--- src/rtl/fetch_pkg.sv ---
// rtl/fetch_pkg.sv - shared state encoding and constants for the instruction fetch unit
package fetch_pkg;

  typedef enum logic [2:0] {
    IDLE = 3'd0,
    RDPC = 3'd1,
    REQ  = 3'd2,
    UPD  = 3'd3,
    VLD  = 3'd4
  } fetch_state_t;

  localparam int BYTES_PER_INSTR = 4;
  localparam int PC_INCR         = 4;

endpackage

--- src/rtl/fetch_byte_cnt.sv ---
// rtl/fetch_byte_cnt.sv - 2-bit byte counter with synchronous clear and last-byte flag
import fetch_pkg::*;

module fetch_byte_cnt (
  input  logic       i_clk,
  input  logic       i_clr,
  input  logic       i_inc,
  output logic [1:0] o_cnt,
  output logic       o_last
);

  logic [1:0] r_cnt;

  always_ff @(posedge i_clk) begin
    if (i_clr) begin
      r_cnt <= 2'd0;
    end else if (i_inc) begin
      r_cnt <= r_cnt + 2'd1;
    end
  end

  assign o_cnt  = r_cnt;
  assign o_last = (r_cnt == 2'(BYTES_PER_INSTR - 1));

endmodule

--- src/rtl/instr_fetch_unit.sv ---
// rtl/instr_fetch_unit.sv - reads PC, fetches 4 bytes little-endian, writes PC+4, hands instruction to decode
import fetch_pkg::*;

module instr_fetch_unit #(
  parameter int N     = 32,
  parameter int BYTES = 4
) (
  input  logic         i_clk,
  input  logic         i_rst,
  input  logic         i_run,
  output logic         o_pcReadEn,
  input  logic [N-1:0] i_pcData,
  output logic [N-1:0] o_pcData,
  output logic         o_pcWriteEn,
  output logic         o_memReq,
  output logic [N-1:0] o_memAddr,
  input  logic         i_memAck,
  input  logic [7:0]   i_memByte,
  output logic [N-1:0] o_instr,
  output logic         o_instrValid,
  input  logic         i_instrReady,
  output logic         o_busy
);

  fetch_state_t r_state;
  fetch_state_t w_next;

  logic [N-1:0] r_addr;
  logic [N-1:0] r_instr;
  logic [N-1:0] r_pc_data;
  logic [1:0]   w_byte_cnt;
  logic         w_last;
  logic         w_clr;
  logic         w_inc;
  logic         w_ack_req;

  assign w_ack_req = (r_state == REQ) && i_memAck;
  assign w_clr     = i_rst || (r_state == RDPC);
  assign w_inc     = w_ack_req && !w_last;

  fetch_byte_cnt u_byte_cnt (
    .i_clk  (i_clk),
    .i_clr  (w_clr),
    .i_inc  (w_inc),
    .o_cnt  (w_byte_cnt),
    .o_last (w_last)
  );

  always_ff @(posedge i_clk) begin
    if (i_rst) begin
      r_state <= IDLE;
    end else begin
      r_state <= w_next;
    end
  end

  always_comb begin
    w_next = r_state;
    case (r_state)
      IDLE:    if (i_run) w_next = RDPC;
      RDPC:    w_next = REQ;
      REQ:     if (w_ack_req && w_last) w_next = UPD;
      UPD:     w_next = VLD;
      VLD:     if (i_instrReady) w_next = i_run ? RDPC : IDLE;
      default: w_next = IDLE;
    endcase
  end

  // Next PC is computed on the final byte so it is already stable for the whole UPD cycle.
  always_ff @(posedge i_clk) begin
    if (i_rst) begin
      r_addr    <= '0;
      r_instr   <= '0;
      r_pc_data <= '0;
    end else begin
      if (r_state == RDPC) begin
        r_addr <= i_pcData;
      end
      if (w_ack_req) begin
        r_instr[8*w_byte_cnt +: 8] <= i_memByte;
        if (w_last) begin
          r_pc_data <= r_addr + N'(BYTES);
        end
      end
    end
  end

  assign o_pcReadEn   = (r_state == RDPC);
  assign o_pcWriteEn  = (r_state == UPD);
  assign o_memReq     = (r_state == REQ);
  assign o_instrValid = (r_state == VLD);
  assign o_busy       = (r_state != IDLE);
  assign o_memAddr    = r_addr + {{(N-2){1'b0}}, w_byte_cnt};
  assign o_pcData     = r_pc_data;
  assign o_instr      = r_instr;

endmodule

--- config.mk ---
export PLATFORM = asap7
export DESIGN_NAME = instr_fetch_unit
export DESIGN_NICKNAME = d
export VERILOG_FILES = /design/src/rtl/fetch_pkg.sv /design/src/rtl/fetch_byte_cnt.sv /design/src/rtl/instr_fetch_unit.sv
export SDC_FILE = /design/constraint.sdc
export NUM_CORES = 1
export LEC_CHECK = 0
export ABC_AREA = 1
export BUFFER_PORTS_ARGS = -buffer_cell BUFx2_ASAP7_75t_R
export CAP_MARGIN = 25
export CORE_ASPECT_RATIO = 0.7
export CORE_MARGIN = 1
export CORE_UTILIZATION = 30
export CORNER = WC
export CTS_CLUSTER_SIZE = 40
export DETAILED_ROUTE_END_ITERATION = 16
export PLACE_DENSITY = 0.5
export SYNTH_ARGS = -nofsm -noshare
export SYNTH_HDL_FRONTEND = slang
export SYNTH_HIERARCHICAL = 1
export SYNTH_MINIMUM_KEEP_SIZE = 0
export SYNTH_SLANG_ARGS = --single-unit
--- constraint.sdc ---
# times in ps, capacitances in fF
create_clock -name i_clk -period 1200 [get_ports i_clk]
set_input_delay 240 -clock i_clk [delete_from_list [all_inputs] [get_ports i_clk]]
set_output_delay 240 -clock i_clk [all_outputs]
set_load 1 [all_outputs]
==> results of run 1 <==
cells by family after synthesis:
group,count (synthesis),synth area share (%)
simple gates,166,18.8
xor+xnor,40,7.71
flops,101,35.4
buf+inv,167,11.2
compound gates,210,26.7
fa+ha+maj,1,0.245
state kept, by name, indices dropped and copies added, names as in the netlist:
signal and cells:
o_instr 32, r_state 3, u_byte_cnt/o_cnt 2, r_addr 32, o_pcData 32
critical path, stage by stage, from the launching register on:
cell and delay (ps):
DFFHQNx1 113, INVx4 28, INVx1 30, NOR2x1 26, FAx1 34, BUFx2 73, INVx2 63, AND2x2 60
NAND2x1 42, NOR2x1 37, XOR2x2 55, BUFx2 27
cells in the mapped netlist (all sizes together):
library cell	count	area, sq um
XOR2	39	6.25
AND2	16	1.46
AOI21	55	6.42
OA21	116	11.8
NAND3	5	0.802
INV	117	5.18
NAND2	58	5.31
OAI21	8	0.933
BUF	50	4.11
NOR2	59	5.45
DFFHQN	101	29.5
AND3	19	1.68
AO21	22	1.92
OA211	8	0.933
AND4	1	0.102
OR2	3	0.262
OR3	3	0.262
AOI211	1	0.175
NOR3	2	0.321
FA	1	0.204
XNOR2	1	0.160
stage by stage:
step / worst slack [ps] / hold slack, ps / power, mW / instances / util [%]
floorplan: 492 / 82.3 / 0.152 / 685 / -
global placement: 385 / 93.3 / 0.165 / 889 / 34.1
detailed placement: 372 / 93.5 / 0.165 / 889 / 34.1
CTS: 249 / 93.3 / 0.225 / 905 / 35.2
global route: 224 / 98.0 / 0.231 / 905 / 35.2
finish: 267 / 90.6 / 0.223 / 905 / 35.2
power groups by stage:
stage	logic [mW]	registers, mW	clock network (mW)
CTS	0.0621	0.0993	0.0639
detailed placement	0.0619	0.103	0
global placement	0.0621	0.103	0
floorplan	0.0526	0.0994	0
global route	0.0649	0.0999	0.0660
finish	0.0613	0.0991	0.0622
final cells by class:
class	instances	area (sq um)
Fill cell	1388	177
Multi-Input combinational cell	417	44.5
Sequential cell	101	29.5
Timing Repair Buffer	152	11.1
Inverter	117	5.21
Tap cell	102	2.97
Clock buffer	12	2.23
Clock inverter	4	0.860
how the worst max path moves through the flow:
stage                             start            end  cells past startpoint
floorplan           u_byte_cnt/o_cnt[0]  o_memAddr[30]                     10
global placement    u_byte_cnt/o_cnt[0]  o_memAddr[30]                     11
detailed placement  u_byte_cnt/o_cnt[0]  o_memAddr[30]                     11
CTS                 u_byte_cnt/o_cnt[0]  o_memAddr[30]                     11
global route        u_byte_cnt/o_cnt[0]  o_memAddr[30]                     11
finish              u_byte_cnt/o_cnt[0]  o_memAddr[30]                     11
layer usage:
metal / GRT usage [%] / vias up
M2: 18.3 / 3098
M3: 12.1 / 264
M5: 2.63 / 2
M1: - / 2365
M6: 0 / 0
M4: 2.81 / 119
M7: 0 / -
==> qor.yml, run 1 <==
outcome: "complete, no violations"
hold_end: "o_pcData[6]"
cp-start-kind: "register"
start_util_pct: 30.4
ir_drop_v: 0.000697
min-delay-start: "o_pcData[6]"
stdcell_area_sq_um: 96.3
place_congestion: 0.567
num_antenna_cells: 0
ctsResizeCount: 0
slew_viol_final: 0
htree_levels: 3
die_area_sq_um: 349
share_comb_of_total_power_pct: 27.5
drc: 0
wl_m2_um: 995
timing.rr.end: "r_addr[21]"
layout_common_cells: "BUFx2 (151), OA21x2 (116), INVx1 (113), DFFHQNx1 (101), AOI21x1 (55)"
hpwl_um: 1620
synth-seq-area-share_pct: 35.4
grt_use_total_pct: 7.29
end_kind: "primary output"
path_clk_slew_ps: 52
power.switching_fraction_pct: 30.0
syn_area_sq_um: 83.2
wl_um: 2090
grt_pass1_vias: 5572
cts_buffer_depth: 2
critical_path.reg2reg.startpoint: "r_state[0]"
post-cts-setup-buffers: 0
layout_min_cycle_time_ps: 933
p_int_mw: 0.155
placementRows: 51
via_per_inst: 6.46
p_per_area_mw_per_mm2: 2310
crit_fanout: 10
ant_nets: 0
core_area_sq_um: 274
period_share_pct: 77.8
mostFrequentLayoutCell: "BUFx2"
placed_area_sq_um: 93.2
initialDrtViolationCount: 89
p_switching_mw: 0.0669
grt_max_degree: 41
leakagePower_nw: 1290
grt_pass1_wl_um: 3090
hold_depth: 1
cts-root-buf: "BUFx4"
grt_overflow: 0
final-setup-viol-count: 0
worstSetupPathType: "register to primary output"
tightest_slew_ps: 228
relSlewSlack_pct: 28.6
wl_m3_um: 840
layout-drive-gt1-share_pct: 45.5
die_h_um: 15.9
reg2reg_slack_ps: 676
ys_warn_count: 33
reg2reg_depth: 6
fin_setup_tns_ps: 0
wl_per_cell_um: 2.31
hold_path_class: "register to register"
hold_buffers: 0
cts_tree: "done"
avgSynthCellArea_sq_um: 0.121
areaGrowthSynthToFinish_pct: 15.7
skew_ps: 8.24
vias: 5848
ys_types: 30
nets: 844
clock_sinks: 101
insertion_delay_ps: 102
p_clk_share_pct: 27.9
synth_fp_nets: 731
pwr-share-seq_pct: 44.5
rsz0062_at_grt: "no"
max_freq_mhz: 1070
drv_cap: 0
cts_inserted_buffers: 9
required_ps: 960
ios: 146
io_buffers: 145
cp.arrival_ps: 693
die_x_um: 21.9
finalHoldViolCount: 0
synth_seq_cells: 101
first_pass_iters: 2
dr_wl_m4_um: 144
syn_inst: 685
(Power assumes the default switching activity.)
==> run 2, diff against run 1 <==
--- a/config.mk
+++ b/config.mk
@@ -5,7 +5,7 @@
 export SDC_FILE = /design/constraint.sdc
 export NUM_CORES = 1
 export LEC_CHECK = 0
-export ABC_AREA = 1
+export ABC_AREA = 0
 export BUFFER_PORTS_ARGS = -buffer_cell BUFx2_ASAP7_75t_R
 export CAP_MARGIN = 25
 export CORE_ASPECT_RATIO = 0.7
@@ -14,7 +14,7 @@
 export CORNER = WC
 export CTS_CLUSTER_SIZE = 40
 export DETAILED_ROUTE_END_ITERATION = 16
-export PLACE_DENSITY = 0.5
+export PLACE_DENSITY = 0.52
 export SYNTH_ARGS = -nofsm -noshare
 export SYNTH_HDL_FRONTEND = slang
 export SYNTH_HIERARCHICAL = 1
==> constraint.sdc (replaced) <==
# times in ps, capacitances in fF
create_clock -name i_clk -period 780 [get_ports i_clk]
set_input_delay 156 -clock i_clk [delete_from_list [all_inputs] [get_ports i_clk]]
set_output_delay 156 -clock i_clk [all_outputs]
set_load 1 [all_outputs]
==> run 2 against run 1 <==
Against the previous run: clock-buffer cell count down 1; cell count down 6.9%; largest power group unchanged; combinational power down 3.8%; non-clock buffer count up 22; sequential cell count unchanged; via count up 0.34%.
==> qor.yml, run 2 <==
outcome: "complete, no violations"
grt_overflow: 0  # unchanged
cts_buffer_depth: 2  # unchanged
placementRows: 50  # -2.0%
cts-root-buf: "BUFx4"
tightest_slew_ps: 230  # +1.49 ps
final-setup-viol-count: 0  # unchanged
cp.arrival_ps: 605  # -89 ps
slowest_delay_ps: 123  # +10 ps
grt_pass1_wl_um: 2970  # -3.8%
layout-drive-gt1-share_pct: 46.4  # +0.98 points
wl_per_cell_um: 2.42  # +4.4%
core_area_sq_um: 265  # -3.0%
synth_fp_nets: 733  # +0.27%
drv_cap: 0  # unchanged
first_pass_iters: 6  # +4
yosysMostFrequentCell: "BUFx2"
utilization_pct: 33.9  # -1.3 points
syn_area_sq_um: 81.4  # -2.2%
areaGrowthSynthToFinish_pct: 10.4
io_buffers: 145  # unchanged
synthArstFlopShare_pct: 0  # unchanged
synth_seq_cells: 101  # unchanged
period_share_pct: 97.5
end_kind: "primary output"
synthFlopType: "DFFHQNx1"
finalHoldViolCount: 0  # unchanged
vias: 5868  # +0.34%
crit_fanout: 7  # -3
die_h_um: 15.8  # -0.98%
reg2reg_depth: 5  # -1
grt_max_degree: 59  # +44%
ant_nets: 0  # unchanged
hpwl_um: 1500  # -7.7%
initialDrtViolationCount: 124  # +39%
max_freq_mhz: 1310
num_antenna_cells: 0  # unchanged
cts_inserted_buffers: 9  # unchanged
yosysTopAreaCellShare_pct: 36.2  # +0.81 points
die_x_um: 21.7  # -1.0%
required_ps: 624  # -336 ps
cts_tree: "done"
hold_buffers: 0  # unchanged
drc: 0  # unchanged
syn_inst: 687  # +0.29%
synth_area_leaders: "DFFHQNx1 (36%), BUFx2 (11%), OA211x2 (11%)"
slew_viol_final: 0  # unchanged
p_per_area_mw_per_mm2: 3240  # +40%
synth_common_cells: "BUFx2 (125), DFFHQNx1 (101), INVx1 (84)"
nets: 784  # -7.1%
ios: 146  # unchanged
relSlewSlack_pct: 28.1  # -0.47 points
ir_drop_v: 0.00110  # +58%
insertion_delay_ps: 104  # +3 ps
rsz0062_at_grt: "no"
layout_common_cells: "BUFx2 (169), DFFHQNx1 (100), INVx1 (83), OA211x2 (74), NAND2x1 (71)"
skew_ps: 9.93  # +1.69 ps
htree_levels: 3  # unchanged
ys_types: 35  # +17%
clock_sinks: 101  # unchanged
hold_path_class: "primary input to register"
start_util_pct: 30.7  # +0.25 points
path_clk_slew_ps: 54  # +2 ps
cp-start-kind: "register"
fin_setup_tns_ps: 0  # unchanged
mostFrequentLayoutCell: "BUFx2"
hold_ws_ps: 92.6  # +2.01 ps
leakagePower_nw: 1270  # -1.7%
via_per_inst: 6.96  # +7.7%
cp_slowest_cell: "DFFHQNx2"
place_congestion: 0.575  # +1.3%
crit_chain: "OR4x2 -> OR4x1 -> OR3x2 -> NOR2x1 -> XNOR2x2 -> BUFx2"
synth-seq-area-share_pct: 36.2  # +0.81 points
avgSynthCellArea_sq_um: 0.118  # -2.5%
wl_um: 2040  # -2.8%
grt_use_total_pct: 7.07  # -0.22 points
ys_warn_count: 33  # unchanged
worstSetupPathType: "register to primary output"
hold_depth: 2  # +1
synth_top_cell_by_area: "DFFHQNx1"
layout_min_cycle_time_ps: 761
die_area_sq_um: 342  # -2.0%
grt_pass1_vias: 5225  # -6.2%
==> run 2: what timing repair did <==
action / CTS / global route
pin swaps: 1 / 1
endpoints found under the setup margin: 4 / 12
resized for setup: 1 / 0
setup buffers: 2 / 12
==> run 2: cell type report <==
cell class	instances	area, sq um
Clock inverter	5	0.977
Sequential cell	101	29.5
Clock buffer	11	1.79
Timing Repair Buffer	174	12.9
Multi-Input combinational cell	366	38.0
Inverter	86	3.82
Fill cell	1315	175
Tap cell	100	2.92
==> run 2: per-stage QoR <==
step | cell area, sq um | worst slack, ps | std cells | power, mW
floorplan | 81.4 | 177 | 687 | 0.196
detailed placement | 86.0 | 110 | 813 | 0.205
CTS | 88.9 | 3.53 | 831 | 0.292
finish | 89.9 | 19.4 | 843 | 0.291
global route | 89.9 | 1.03 | 843 | 0.300
global placement | 86.0 | 111 | 813 | 0.206
==> run 2: layer usage <==
| layer | global-route usage, % | wire, um |
|---|---|---|
| M7 | 0 | 0 |
| M6 | 0 | 0 |
| M5 | 2.41 | 101 |
| M4 | 3.03 | 170 |
| M3 | 10.9 | 778 |
| M2 | 18.6 | 985 |
==> run 2: worst paths after layout <==
| kind | slack, ps | start | end |
|---|---|---|---|
| max | 19 | r_addr[14] | o_memAddr[24] |
| min reg2reg | 97 | o_pcData[24] | o_pcData[24] |
| min | 93 | i_pcData[14] | r_addr[14] |
| max reg2reg | 259 | u_byte_cnt/o_cnt[0] | o_pcData[9] |
==> run 2: cells by family (layout without fill, tap and decap cells) <==
family	count (synthesis)	after routing	synth area share, %
AO/OA/AOI/OAI	150	150	20.9
XOR/XNOR	18	18	3.55
adder cells (fa/ha/maj)	1	1	0.251
buffers and inverters	220	276	17.1
flip-flops	101	101	36.2
AND/OR/NAND/NOR	197	197	22.0
==> run 2: power breakdown <==
group | internal, mW | total (mW) | switching, mW
registers | 0.132 | 0.143 | 0.0106
logic | 0.0324 | 0.0590 | 0.0256
clock network | 0.0410 | 0.0890 | 0.0480
==> run 2: critical path: cells and delay by family (launching register included) <==
kind	cells	cell delay, ps
buf+inv	1	31
xor+xnor	1	61
simple gates	4	285
flops	1	123
